===== config.mk =====
export PLATFORM = ihp-sg13g2
export DESIGN_NAME = ram_port_arbiter_flat
export DESIGN_NICKNAME = d
export VERILOG_FILES = /design/src/rtl/ram_port_arbiter_if.sv /design/src/rtl/ram_port_arbiter.sv /design/src/flat_wrapper.sv
export SDC_FILE = /design/constraint.sdc
export NUM_CORES = 1
export LEC_CHECK = 0
export BUFFER_PORTS_ARGS = -buffer_cell sg13g2_buf_1
export CAP_MARGIN = 20
export CORE_MARGIN = 24
export CORE_UTILIZATION = 30
export CTS_CLUSTER_DIAMETER = 40
export CTS_CLUSTER_SIZE = 5
export DETAILED_ROUTE_END_ITERATION = 10
export PLACE_DENSITY = 0.55
export SLEW_MARGIN = 25
export SYNTH_ARGS = -nofsm -noshare
export SYNTH_HDL_FRONTEND = slang
export SYNTH_SLANG_ARGS = --single-unit

===== constraint.sdc =====
create_clock -name clk -period 1.15 [get_ports clk]
set_input_delay 0 -clock clk [delete_from_list [all_inputs] [get_ports clk]]
set_output_delay 0 -clock clk [all_outputs]
set_load 0.01 [all_outputs]

===== src/rtl/ram_port_arbiter_if.sv =====
// One FemtoRV32-style memory bus: a master issues one-cycle read/write
// strobes and watches rbusy/wbusy until the transfer has been carried out.
interface ram_port_arbiter_if;
    logic [31:0] addr;
    logic [31:0] wdata;
    logic [3:0]  wmask;
    logic        rstrb;
    logic [31:0] rdata;
    logic        rbusy;
    logic        wbusy;

    modport master (
        output addr, wdata, wmask, rstrb,
        input  rdata, rbusy, wbusy
    );

    modport slave (
        input  addr, wdata, wmask, rstrb,
        output rdata, rbusy, wbusy
    );
endinterface


===== src/rtl/ram_port_arbiter.sv =====
// Two-master arbiter in front of a single-port block RAM with one cycle of
// read latency. Each master gets one request slot; strobes are latched into
// it, and the slots are served one at a time through the RAM port.
module ram_port_arbiter #(
    parameter int ADDR_WIDTH    = 14,
    parameter int PRIORITY_MODE = 0
) (
    input  logic                  clk,
    input  logic                  reset,
    ram_port_arbiter_if.slave     m0,
    ram_port_arbiter_if.slave     m1,
    output logic [ADDR_WIDTH-1:0] ram_word_address,
    output logic [31:0]           ram_wdata,
    output logic [3:0]            ram_wmask,
    input  logic [31:0]           ram_rdata,
    output logic [1:0]            grant
);
    localparam logic [0:0] IDLE  = 1'b0;
    localparam logic [0:0] RDATA = 1'b1;

    logic [0:0]            state;
    logic                  owner;       // master holding the port during RDATA
    logic                  last_grant;  // most recently granted master
    logic [1:0]            pend;
    logic [1:0]            is_write;
    logic [ADDR_WIDTH-1:0] addr_q  [2];
    logic [31:0]           wdata_q [2];
    logic [3:0]            wmask_q [2];
    logic [31:0]           rdata_q [2];

    logic [ADDR_WIDTH-1:0] in_word  [2];
    logic [31:0]           in_wdata [2];
    logic [3:0]            in_wmask [2];
    logic [1:0]            in_rstrb;

    logic                  win_valid;
    logic                  winner;
    logic [1:0]            done;
    logic                  addr_unused;

    // Flatten both master buses so the request slots share one code path.
    always_comb begin
        in_word[0]  = m0.addr[ADDR_WIDTH+1:2];
        in_word[1]  = m1.addr[ADDR_WIDTH+1:2];
        in_wdata[0] = m0.wdata;
        in_wdata[1] = m1.wdata;
        in_wmask[0] = m0.wmask;
        in_wmask[1] = m1.wmask;
        in_rstrb    = {m1.rstrb, m0.rstrb};
    end

    // Byte-offset bits and bits above the RAM size do not take part: the RAM aliases.
    assign addr_unused = ^{m0.addr[31:ADDR_WIDTH+2], m0.addr[1:0],
                           m1.addr[31:ADDR_WIDTH+2], m1.addr[1:0]};

    // Pick the master to serve; only meaningful while the port is idle.
    // NOTE: every output of a combinational block gets a default first so no path leaves it unassigned (no latch).
    always_comb begin
        win_valid = 1'b0;
        winner    = 1'b0;
        if (state == IDLE) begin
            case (pend)
                2'b01:   begin win_valid = 1'b1; winner = 1'b0; end
                2'b10:   begin win_valid = 1'b1; winner = 1'b1; end
                2'b11:   begin
                    win_valid = 1'b1;
                    winner    = (PRIORITY_MODE == 1) ? 1'b0 : ~last_grant;
                end
                default: begin win_valid = 1'b0; winner = 1'b0; end
            endcase
        end
    end

    // A slot retires when its write is issued or its read data is captured.
    always_comb begin
        done = 2'b00;
        if (state == RDATA) begin
            done[owner] = 1'b1;
        end else if (win_valid && is_write[winner]) begin
            done[winner] = 1'b1;
        end
    end

    // Drive the RAM port; ram_wmask is nonzero only in a write-grant cycle.
    always_comb begin
        grant            = 2'b00;
        ram_word_address = '0;
        ram_wdata        = '0;
        ram_wmask        = '0;
        if (state == RDATA) begin
            grant            = owner ? 2'b10 : 2'b01;
            ram_word_address = addr_q[owner];
        end else if (win_valid) begin
            grant            = winner ? 2'b10 : 2'b01;
            ram_word_address = addr_q[winner];
            if (is_write[winner]) begin
                ram_wdata = wdata_q[winner];
                ram_wmask = wmask_q[winner];
            end
        end
    end

    // Port FSM: writes finish in IDLE, reads spend one extra cycle in RDATA.
    // NOTE: sequential state uses non-blocking assignments so every flop samples pre-edge values.
    always_ff @(posedge clk or negedge reset) begin
        if (!reset) begin
            state      <= IDLE;
            owner      <= 1'b0;
            last_grant <= 1'b1;
        end else begin
            case (state)
                IDLE: begin
                    if (win_valid) begin
                        last_grant <= winner;
                        owner      <= winner;
                        if (!is_write[winner]) begin
                            state <= RDATA;
                        end
                    end
                end
                default: state <= IDLE;
            endcase
        end
    end

    // Request slots: capture a strobe only while the slot is empty; a write wins over a read.
    always_ff @(posedge clk or negedge reset) begin
        if (!reset) begin
            pend     <= 2'b00;
            is_write <= 2'b00;
            for (int i = 0; i < 2; i++) begin
                addr_q[i]  <= '0;
                wdata_q[i] <= '0;
                wmask_q[i] <= '0;
            end
        end else begin
            for (int i = 0; i < 2; i++) begin
                if (pend[i]) begin
                    if (done[i]) begin
                        pend[i] <= 1'b0;
                    end
                end else if (in_wmask[i] != 4'h0 || in_rstrb[i]) begin
                    pend[i]     <= 1'b1;
                    is_write[i] <= (in_wmask[i] != 4'h0);
                    addr_q[i]   <= in_word[i];
                    wdata_q[i]  <= in_wdata[i];
                    wmask_q[i]  <= in_wmask[i];
                end
            end
        end
    end

    // Read data is held per master until its next completed read; reset clears it.
    always_ff @(posedge clk or negedge reset) begin
        if (!reset) begin
            rdata_q[0] <= '0;
            rdata_q[1] <= '0;
        end else if (state == RDATA) begin
            rdata_q[owner] <= ram_rdata;
        end
    end

    assign m0.rdata = rdata_q[0];
    assign m1.rdata = rdata_q[1];
    assign m0.rbusy = pend[0] & ~is_write[0];
    assign m1.rbusy = pend[1] & ~is_write[1];
    assign m0.wbusy = pend[0] &  is_write[0];
    assign m1.wbusy = pend[1] &  is_write[1];
endmodule

===== src/flat_wrapper.sv =====
// flat-port wrapper written by rule: the top's interface ports become plain ports
module ram_port_arbiter_flat 
#(
    parameter int ADDR_WIDTH    = 14,
    parameter int PRIORITY_MODE = 0
)
  (clk, reset, ram_word_address, ram_wdata, ram_wmask, ram_rdata, grant, m0_addr, m0_wdata, m0_wmask, m0_rstrb, m0_rdata, m0_rbusy, m0_wbusy, m1_addr, m1_wdata, m1_wmask, m1_rstrb, m1_rdata, m1_rbusy, m1_wbusy);
  ram_port_arbiter_if m0_i ();
  ram_port_arbiter_if m1_i ();
  input  logic clk;
  input  logic reset;
  output logic [ADDR_WIDTH-1:0] ram_word_address;
  output logic [31:0] ram_wdata;
  output logic [3:0] ram_wmask;
  input  logic [31:0] ram_rdata;
  output logic [1:0] grant;
  input wire logic [$bits(m0_i.addr)-1:0] m0_addr;
  input wire logic [$bits(m0_i.wdata)-1:0] m0_wdata;
  input wire logic [$bits(m0_i.wmask)-1:0] m0_wmask;
  input wire logic [$bits(m0_i.rstrb)-1:0] m0_rstrb;
  output wire logic [$bits(m0_i.rdata)-1:0] m0_rdata;
  output wire logic [$bits(m0_i.rbusy)-1:0] m0_rbusy;
  output wire logic [$bits(m0_i.wbusy)-1:0] m0_wbusy;
  input wire logic [$bits(m1_i.addr)-1:0] m1_addr;
  input wire logic [$bits(m1_i.wdata)-1:0] m1_wdata;
  input wire logic [$bits(m1_i.wmask)-1:0] m1_wmask;
  input wire logic [$bits(m1_i.rstrb)-1:0] m1_rstrb;
  output wire logic [$bits(m1_i.rdata)-1:0] m1_rdata;
  output wire logic [$bits(m1_i.rbusy)-1:0] m1_rbusy;
  output wire logic [$bits(m1_i.wbusy)-1:0] m1_wbusy;
  assign m0_i.addr = m0_addr;
  assign m0_i.wdata = m0_wdata;
  assign m0_i.wmask = m0_wmask;
  assign m0_i.rstrb = m0_rstrb;
  assign m0_rdata = m0_i.rdata;
  assign m0_rbusy = m0_i.rbusy;
  assign m0_wbusy = m0_i.wbusy;
  assign m1_i.addr = m1_addr;
  assign m1_i.wdata = m1_wdata;
  assign m1_i.wmask = m1_wmask;
  assign m1_i.rstrb = m1_rstrb;
  assign m1_rdata = m1_i.rdata;
  assign m1_rbusy = m1_i.rbusy;
  assign m1_wbusy = m1_i.wbusy;
  ram_port_arbiter #(.ADDR_WIDTH(ADDR_WIDTH), .PRIORITY_MODE(PRIORITY_MODE)) u_core (.clk(clk), .reset(reset), .m0(m0_i), .m1(m1_i), .ram_word_address(ram_word_address), .ram_wdata(ram_wdata), .ram_wmask(ram_wmask), .ram_rdata(ram_rdata), .grant(grant));
endmodule

== Word-level counts from Yosys, hierarchy flattened ==
Index checks and enable logic that the tools add are counted.

* $lt $le $gt $ge: 7
* Eq/ne operators: 3
* Multiplexer cells: 48
* Bitwise logic cells: 12
* Reductions and logical operators: 12

{| class="wikitable"
|+ Operator list
! operator !! count
|-
| $mux W32 || 7
|-
| $mux W14 || 8
|-
| $bwmux W64 || 1
|-
| $demux W32 S1 || 1
|-
| $mux W4 || 6
|-
| $mux W1 || 16
|-
| $mux W2 || 6
|-
| $reduce_bool A4 Y1 || 2
|-
| $not A1 Y1 || 6
|-
| $reduce_and A2 Y1 || 3
|-
| $and A1 B1 Y1 || 4
|-
| $eq A2 B2 Y1 const B || 2
|-
| $ge A2 B2 Y1 const B || 2
|-
| $logic_and A1 B1 Y1 || 4
|-
| $lt A1 B2 Y1 const B || 2
|-
| $not A1 Y2 || 2
|-
| $reduce_or A3 Y1 || 1
|-
| $demux W1 S1 || 2
|-
| $eq A2 B1 Y1 const B || 1
|-
| $ge A1 B1 Y1 const B || 2
|-
| $logic_or A1 B1 Y1 || 2
|-
| $lt A2 B1 Y1 const B || 1
|-
| $pmux W1 S2 || 1
|}

* Register bits after elaboration: 171

== Depth between registers and ports, before layout ==
Gate-level depths: netlist of run 1.

* Depth after elaboration: 11
* Mapped depth: 7
* Gate-level depth less buffers: 4

== Worst setup path before layout of run 1 ==
OpenSTA, ideal clock, no wires.

* Kind: reg-to-reg
* Start point: register u_core.state
* End point: register u_core.owner
* Arrival time: 800 ps
* Path slack: 231 ps
* Stages on the path, launching flop included: 8
* Period minus slack after synthesis: 919 ps
* Cells stage by stage: dfrbpq_1 buf_8 nand2b_2 nand2b_2 buf_8 nand2_2 buf_8 or2_1

* Word-level cells in the longest chain between the ends: 2
* Elaborated cells between the ends (all ways): 4
* Classes of those cells: mux: 2; bitwise: 1; reduce/logical: 1

{| class="wikitable"
|+ Ends and longest elaborated chain
! element !! line !! source
|-
| from (decl) || ram_port_arbiter.sv:21 || <nowiki>logic [0:0] state;</nowiki>
|-
| from (signal assigned) || ram_port_arbiter.sv:107 || <nowiki>state <= IDLE;</nowiki>
|-
| from (signal assigned) || ram_port_arbiter.sv:117 || <nowiki>state <= RDATA;</nowiki>
|-
| from (signal assigned) || ram_port_arbiter.sv:121 || <nowiki>default: state <= IDLE;</nowiki>
|-
| $mux W1 / $not A1 Y1 (equally long branches) || n/a ||
|-
| $reduce_and A2 Y1 (no line) || n/a ||
|-
| to (signal assigned) || ram_port_arbiter.sv:115 || <nowiki>owner <= winner;</nowiki>
|-
| to (decl) || ram_port_arbiter.sv:22 || <nowiki>logic owner;</nowiki>
|}

Parallel ways exist; a longest one is shown, timed or not.
A chain may end at the register's enable or synchronous reset.

== Final worst setup path of run 1 ==
* Start point: register u_core.last_grant
* End point: output port ram_wmask[2]

* Word-level cells in the longest chain between the ends: 10
* Elaborated cells between the ends (all ways): 12
* Classes of those cells: mux: 10; bitwise: 2

{| class="wikitable"
|+ Ends and longest elaborated chain
! element !! line !! source
|-
| from (decl) || ram_port_arbiter.sv:23 || <nowiki>logic last_grant;</nowiki>
|-
| from (signal assigned) || ram_port_arbiter.sv:114 || <nowiki>last_grant <= winner;</nowiki>
|-
| $not A1 Y1 (*) || ram_port_arbiter.sv:67 || <nowiki>winner = (PRIORITY_MODE == 1) ? 1'b0 : ~last_grant;</nowiki>
|-
| $pmux W1 S2 (*) || ram_port_arbiter.sv:62 || <nowiki>case (pend)</nowiki>
|-
| $mux W1 (*) || ram_port_arbiter.sv:61 || <nowiki>if (state == IDLE) begin</nowiki>
|-
| $not A1 Y2 (not written as such) || ram_port_arbiter.sv:98 || <nowiki>ram_wmask = wmask_q[winner];</nowiki>
|-
| $mux W4 (not written as such) (3 in series) || ram_port_arbiter.sv:98 ||
|-
| $mux W4 (*) || ram_port_arbiter.sv:96 || <nowiki>if (is_write[winner]) begin</nowiki>
|-
| $mux W4 (*) || ram_port_arbiter.sv:93 || <nowiki>end else if (win_valid) begin</nowiki>
|-
| $mux W4 (*) || ram_port_arbiter.sv:90 || <nowiki>if (state == RDATA) begin</nowiki>
|-
| to (decl) || flat_wrapper.sv:14 || <nowiki>output logic [3:0] ram_wmask;</nowiki>
|}

Mark *: on every way between the ends. The rest lies on a longest branch, timed or not. The select of a mux whose other input is x is not followed.

==> results of run 1 <==
[through the flow]
| step | instance area, um^2 | setup TNS (ns) |
|---|---|---|
| after floorplan | 13470 | 0 |
| after global placement | 15780 | -0.006271 |
| after CTS | 20130 | -8.077 |
| after detailed placement | 15780 | -0.1006 |
| final | 20870 | -6.045 |
| after global routing | 20870 | -10.87 |
[layout make-up]
type                    instances  area, um^2  share of cell area, %
multi-input cells             345        4852                  23.24
clock inverters                11       59.88                 0.2869
clock buffers                  49        1504                  7.206
inverters                      12       78.02                 0.3738
repair buffers                505        5995                  28.72
flip-flops and latches        171        8384                  40.17
[report_power, final]
part	switching [mW]	internal (mW)	total (mW)
Combinational	5.13	6.90	12.0
Sequential	1.09	12.1	13.2
Clock	2.01	4.16	6.17
Total	8.23	23.2	31.4
[routing by layer]
layer   vias to the layer above  wire length, um  global-route usage, %
Metal1                     3122                -                      -
Metal5                        -                7                      0
Metal3                       40            17370                  12.01
Metal4                        2              205                      0
Metal2                     2815            18030                  15.48
[final timing paths]
kind | cells past startpoint | endpoint | slack [ns] | from
max reg2reg | 6 | u_core.wdata_q[59] | 0.06 | u_core.pend[0]
min reg2reg | 2 | u_core.wmask_q[2] | 0.31 | u_core.wmask_q[2]
max in group asynchronous | 5 | u_core.m0.rdata[27] | 0.38 | reset
min in group asynchronous | 3 | u_core.wdata_q[39] | 0.31 | reset
min | 3 | u_core.wdata_q[40] | 0.17 | m0_wdata[8]
max | 7 | ram_wmask[2] | -0.17 | u_core.last_grant
[cell families (layout without fill, tap and decap cells)]
group,Yosys count,count (layout)
flip-flops,171,171
multiplexers,157,157
AND/OR/NAND/NOR,119,119
AO/OA/AOI/OAI,69,69
buffers and inverters,50,577
[registers in the layout, indices dropped and copies added (netlist names)]
name / cells
u_core.addr_q: 28
u_core.is_write: 2
u_core.last_grant: 1
u_core.m0.rdata: 32
u_core.m1.rdata: 32
u_core.owner: 1
u_core.pend: 2
u_core.state: 1
u_core.wdata_q: 64
u_core.wmask_q: 8
[critical path: stages, from the launching register on]
cell	delay, ns
dfrbpq_2	0.19
nand2b_1	0.08
nor2b_2	0.13
a22oi_1	0.14
buf_8	0.14
buf_16	0.09
a21oi_2	0.07
buf_2	0.11
[cell usage after synthesis (all sizes together)]
cell type / number
a21o: 14
a21oi: 41
a22oi: 2
and2: 3
buf: 38
dfrbpq: 171
inv: 12
mux2: 157
nand2: 77
nand2b: 13
nand3b: 1
nor2b: 19
nor3: 1
nor4: 2
o21ai: 12
or2: 3
[repair_timing]
item | 4_1_cts | 5_1_grt
setup buffers | 14 | 9
setup endpoints to repair | 52 | 89
resized for setup | 107 | 108
endpoints found under the hold margin | 169 | 0
pin swaps | 5 | 32
hold buffers | 135 | 0
==> results.cfg, run 1 <==
[critical_path]
cp.required_ns = 1.15
cp_max_fo = 6
critPathCaptureType = output port
cp-start-kind = flop
critical_path_class = reg -> out
crit_arrival_ns = 1.32

[synthesis]
yosys.area.top_type = dfrbpq_1
synthCells = 566
ys_warn_count = 1
synth-xor-area-share_pct = 0
ys_ff_latch = 171
syn_area_mm2 = 0.01347
synth_area_per_cell_um2 = 23.79
synth-seq-area-share_pct = 62.21
synth.distinct_cells = 22
syn-num-nets = 738
synth-simple-area-share_pct = 7.330
ys_top_cells_by_area = dfrbpq_1 (62%), mux2_1 (21%), nand2_1 (4.1%), a21oi_1 (2.8%), buf_4 (1.6%)
yosys.area.top_type_share_pct = 62.21
synth_compound_area_share_pct = 5.052
synth_comb_area_leader = multiplexers
synth.area.mux_share_pct = 21.15

[routing]
first_pass_iters = 4
drtAntennaViolNets = 0
drc_errors = 0
wire_per_inst_um = 32.58
drt_iter0_drc = 190
totalWireLength_um = 35610
via_count = 5979
avgViaCountPerCell = 5.470

[clock_tree]
cts_buffer_depth = 3
root_buffer = buf_8
clkTransAtPathRegs_ns = 0.03
cts_buffers = 49
clock_latency_ns = 0.38
cts_sinks = 171
h-tree-depth = 5
tritoncts = done

[global_routing]
antenna_found_initial = 0
grt.overflow.total = 0
grt_pass1_wl_um = 51860
grt_usage_pct = 6.796
grt_pass1_vias = 6715
grt_max_degree = 17

[pwr]
finalPower_mw = 31.44
powerDensity_mw_per_mm2 = 1506
leakagePower_nw = 1661
ir_drop_uv = 29450

[finish]
nets = 1256
diodes = 0
layoutNonFillerInstCount = 1093
area_delta_synth_final_pct = 55.00
final_core_util_pct = 47.43
drive_above_1_share_pct = 23.42
final_common_cell = buf_1
layout_common_cells = buf_1 (251), dfrbpq_1 (167), mux2_1 (157)
nFillCells = 2406

[floorplanning]
nWellTaps = 0
fp.dieW_um = 259.9
ios = 292
fp.dieArea_mm2 = 0.06753
design.core.area_mm2 = 0.04401
row_count = 55
die_h_um = 259.9
initial_core_util_pct = 30.60

[sta]
drv_fanout = 1
rsz0062_at_grt = yes
fin_ws_ns = -0.1675
tightest_slew_ns = 0.2334
hold_viol_final = 0
fmax_ghz = 0.7590
skew_ns = 0.01103
report.final.setup_viol = 50
min_period_over_period_pct = 114.6
holdWs_ns = 0.1667
post-route-min-period_ns = 1.317
slew_viol_final = 0
relSlewSlack_pct = 90.69

[status]
outcome = finished with violations
violations = fanout limit, setup timing

[flow_run]
maxCapViolCount = 0

[placed_design]
gp_congestion = 0.6078
dp_cells = 877
dp_slack_ns = -0.02198
io_buffers = 255
dp_hpwl_um = 26090

[worst_hold_path]
hold_path.class = in -> reg
Power figures use the tool's default switching activity.
==> inputs of run 2 (changes only) <==
SKIP_LAST_GASP = 1   (was not set)
==> results.cfg, run 2 (same netlist as run 1, synthesis figures left out) <==
[critical_path]
cp.required_ns = 1.15
path_buf_inv = 3
rrSetupSlack_ns = 0.06
worst_path_largest_cell_delay_ns = 0.19
critical_path_class = reg -> out
crit_chain = nand2b_1 > nor2b_2 > a22oi_1 > buf_8 > buf_16 > a21oi_2 > buf_2
critPathCaptureType = output port
critPathSlowestCell = dfrbpq_2
path_delay_family = buffers and inverters
crit_arrival_ns = 1.33
cp_max_fo = 6
cp-start-kind = flop

[floorplanning]
fp.dieW_um = 259.9
ios = 292
fp.dieArea_mm2 = 0.06753
die_h_um = 259.9
design.core.area_mm2 = 0.04401
row_count = 55
nWellTaps = 0
initial_core_util_pct = 30.60

[routing]
wire_per_inst_um = 32.73
via_count = 6007
drt_iter0_drc = 176
totalWireLength_um = 35770
drc_errors = 0
drtAntennaViolNets = 0
first_pass_iters = 5
avgViaCountPerCell = 5.496

[flow_run]
maxCapViolCount = 0

[finish]
nets = 1256
final_core_util_pct = 47.66
drive_above_1_share_pct = 24.15
largest_reg_flops = 64
diodes = 0
layout_common_cells = buf_1 (251), dfrbpq_1 (167), mux2_1 (157)
nFillCells = 2383
largest_register = u_core.wdata_q
final_common_cell = buf_1
area_delta_synth_final_pct = 55.74

[sta]
skew_ns = 0.01178
min_period_over_period_pct = 115.2
holdWs_ns = 0.1661
fin_ws_ns = -0.1750
rsz0062_at_grt = yes
tightest_slew_ns = 0.2355
relSlewSlack_pct = 90.61
hold_viol_final = 0
fmax_ghz = 0.7547
slew_viol_final = 0
report.final.setup_viol = 50
tns_ns = -6.363
post-route-min-period_ns = 1.325
drv_fanout = 1

[clock_tree]
cts_buffer_depth = 3
cts_sinks = 171
h-tree-depth = 5
clock_latency_ns = 0.38
cts_buffers = 49
root_buffer = buf_8
tritoncts = done
clkTransAtPathRegs_ns = 0.03

[status]
violations = fanout limit, setup timing
outcome = finished with violations

[global_routing]
grt_pass1_vias = 6717
antenna_found_initial = 0
grt_usage_pct = 6.795
grt_max_degree = 17
grt_pass1_wl_um = 51870
grt.overflow.total = 0

[pwr]
powerDensity_mw_per_mm2 = 1511
leakagePower_nw = 1660
ir_drop_uv = 24870

[placed_design]
io_buffers = 255
gp_congestion = 0.6078
dp_hpwl_um = 26090

[worst_hold_path]
hold_path.class = in -> reg
[run 2: final timing paths]
check                      cells after the start                  end              start
min reg2reg                                    2    u_core.wmask_q[2]  u_core.wmask_q[2]
max in group asynchronous                      5  u_core.m0.rdata[27]              reset
max reg2reg                                    6   u_core.wdata_q[59]     u_core.pend[0]
min                                            3   u_core.wdata_q[40]        m0_wdata[8]
min in group asynchronous                      3   u_core.wdata_q[39]              reset
max                                            7         ram_wmask[3]  u_core.last_grant
[run 2: layout make-up]
cell class	instances	area, um^2	share of cell area (%)
flip-flops and latches	171	8384	39.98
repair buffers	505	6058	28.89
multi-input cells	345	4888	23.31
clock buffers	49	1504	7.172
inverters	12	78.02	0.3720
clock inverters	11	59.88	0.2855
[run 2: where the power goes]
| group | internal, mW | switching, mW | total, mW |
|---|---|---|---|
| Sequential | 12.1 | 1.10 | 13.2 |
| Clock | 4.16 | 2.02 | 6.17 |
| Combinational | 7.08 | 5.20 | 12.3 |
[run 2: per-layer routing]
metal	part of all wire (%)	routed length, um	track usage (%)
Metal5	0.031	11	0
Metal2	50	18020	15.48
Metal4	0.87	311	0
Metal3	49	17430	12.00
[run 2: through the flow]
stage	instances	power, mW	setup slack [ns]	area, um^2
final	1093	31.70	-0.1750	20970
after global routing	1093	33.22	-0.2850	20970
after CTS	1085	29.78	-0.1920	20090
after detailed placement	877	21.88	-0.02198	15780
after global placement	877	21.85	-0.005465	15780
after floorplan	566	18.55	0.2310	13470
[run 2: worst reg2reg max path: cells and delay by family (launching register included)]
| family | cells | stage delay, ns |
|---|---|---|
| buf+inv | 4 | 0.47 |
| compound gates | 1 | 0.10 |
| flops | 1 | 0.20 |
| mux | 1 | 0.19 |
[run 2: timing repair]
action | CTS | global route
hold buffers | 135 | 0
pin swaps | 5 | 34
hold endpoints to repair | 169 | 0
endpoints found under the setup margin | 52 | 95
setup buffers | 14 | 8
gates resized for setup | 97 | 129
==> inputs of run 3 (changes only) <==
CORE_UTILIZATION = 51   (was 30)
PLACE_DENSITY = 0.85   (was 0.55)
==> results.cfg, run 3 (same netlist as run 1, synthesis figures left out) <==
[routing]
wl_metal2_um = 21840
wl_metal4_um = 2245
first_pass_iters = 4
drt_iter0_drc = 464
dr_wl_metal3_um = 15710
wire_per_inst_um = 36.51
drtAntennaViolNets = 0
drc_errors = 0
avgViaCountPerCell = 6.094
via_count = 6642
totalWireLength_um = 39800

[worst_hold_path]
hold_path.class = in -> reg
whs_endpoint = u_core.wdata_q[44]
min_path_cells = 3
worstHoldStart = m0_wdata[12]

[placed_design]
io_buffers = 255
dp_cells = 871
dp_hpwl_um = 24160
gp_congestion = 0.6107

[global_routing]
antenna_found_initial = 0
grt_usage_pct = 11.30
grt_max_degree = 17
grt_pass1_wl_um = 55580
grt_pass1_vias = 6707
grt.overflow.total = 0

[pwr]
powerDensity_mw_per_mm2 = 1521
leakagePower_nw = 579.6
ir_drop_uv = 15000
finalPower_mw = 30.85

[sta]
relSlewSlack_pct = 88.76
min_period_over_period_pct = 119.2
hold_viol_final = 0
drv_fanout = 1
fmax_ghz = 0.7296
skew_ns = 0.01235
holdWs_ns = 0.1766
post-route-min-period_ns = 1.371
fin_ws_ns = -0.2206
rsz0062_at_grt = yes
tightest_slew_ns = 0.2818
slew_viol_final = 0
report.final.setup_viol = 51

[critical_path]
cp-start-kind = flop
worst_path_largest_cell_delay_ns = 0.19
cp_max_fo = 5
reg2reg_depth = 5
critPathSlowestCell = dfrbpq_2
cp_common_cell = buf_2
crit_chain = nand2b_2 > nor2b_2 > a22oi_1 > buf_2 > buf_4 > a21oi_2 > buf_2
path_buf_inv = 3
critical_path_class = reg -> out
rrSetupSlack_ns = 0.06
worstReg2RegStart = u_core.pend[1]
crit_arrival_ns = 1.37
critPathCaptureType = output port
reg2reg_to = u_core.wdata_q[3]
path_delay_family = buffers and inverters
cp.required_ns = 1.15

[floorplanning]
fp.dieW_um = 210.5
ios = 292
nWellTaps = 0
fp.dieArea_mm2 = 0.04431
die_h_um = 210.5
row_count = 42
initial_core_util_pct = 52.28
design.core.area_mm2 = 0.02576

[status]
violations = fanout limit, setup timing
outcome = finished with violations

[clock_tree]
tritoncts = done
cts_buffer_depth = 3
cts_sinks = 171
clock_latency_ns = 0.37
root_buffer = buf_8
clkTransAtPathRegs_ns = 0.03
cts_buffers = 49
h-tree-depth = 5

[finish]
final_common_cell = buf_1
area_delta_synth_final_pct = 50.57
drive_above_1_share_pct = 20.55
layout_common_cells = buf_1 (256), dfrbpq_1 (167), mux2_1 (157)
diodes = 0
layoutNonFillerInstCount = 1090
largest_register = u_core.wdata_q
nets = 1253
largest_reg_flops = 64

[flow_run]
maxCapViolCount = 0
run 3: cell count changes in the layout (fill, tap and decap cells not counted), sizes merged:
cell / before / now
buf: 419 / 416
run 3: how the worst max path moves through the flow:
stage / from / to / cells past startpoint
3_5_place_dp: u_core.pend[1] / u_core.wdata_q[12] / 5
2_1_floorplan: u_core.state / u_core.owner / 7
5_1_grt: u_core.last_grant / ram_wdata[26] / 7
4_1_cts: u_core.last_grant / ram_word_address[7] / 7
3_3_place_gp: u_core.pend[1] / ram_word_address[2] / 6
6_report: u_core.last_grant / ram_wdata[0] / 7
run 3: timing repair:
action,4_1_cts,5_1_grt
hold buffers,135,0
pin swaps,14,3
resized for setup,100,58
setup buffers,16,8
endpoints found under the hold margin,171,0
endpoints found under the setup margin,60,119
run 3: metal layers:
metal	vias to the layer above	GRT usage, %	share of wire [%]
Metal3	296	15.90	39
Metal5	-	0	0
Metal4	0	0.5204	5.6
Metal1	3114	-	-
Metal2	3232	30.42	55
run 3: metrics by stage:
stage	TNS (ns)	cell area [um^2]	setup WS [ns]	util, %
floorplan	0	13470	0.2310	-
global placement	0	15630	0.02823	60.68
detailed placement	-0.1684	15640	-0.02753	60.71
CTS	-7.914	19890	-0.1745	77.24
global route	-13.07	20280	-0.2921	78.72
finish	-8.770	20280	-0.2206	78.72
run 3: power by group:
part	internal [mW]	total [mW]	switching (mW)
clock network	4.15	6.18	2.02
registers	12.1	13.4	1.20
logic	5.97	11.3	5.35
total	22.3	30.8	8.58
run 3: final cells by class:
cell class	count	area (um^2)
flip-flops and latches	171	8384
clock inverters	11	59.88
repair buffers	502	5483
inverters	12	65.32
fillers	823	5481
clock buffers	49	1504
multi-input cells	345	4779
run 3: worst register-to-register path, stage by stage, from the launching register on:
cell and delay [ns]:
dfrbpq_2 0.21, a21oi_1 0.12, buf_4 0.17, buf_4 0.11
buf_2 0.14, mux2_1 0.21
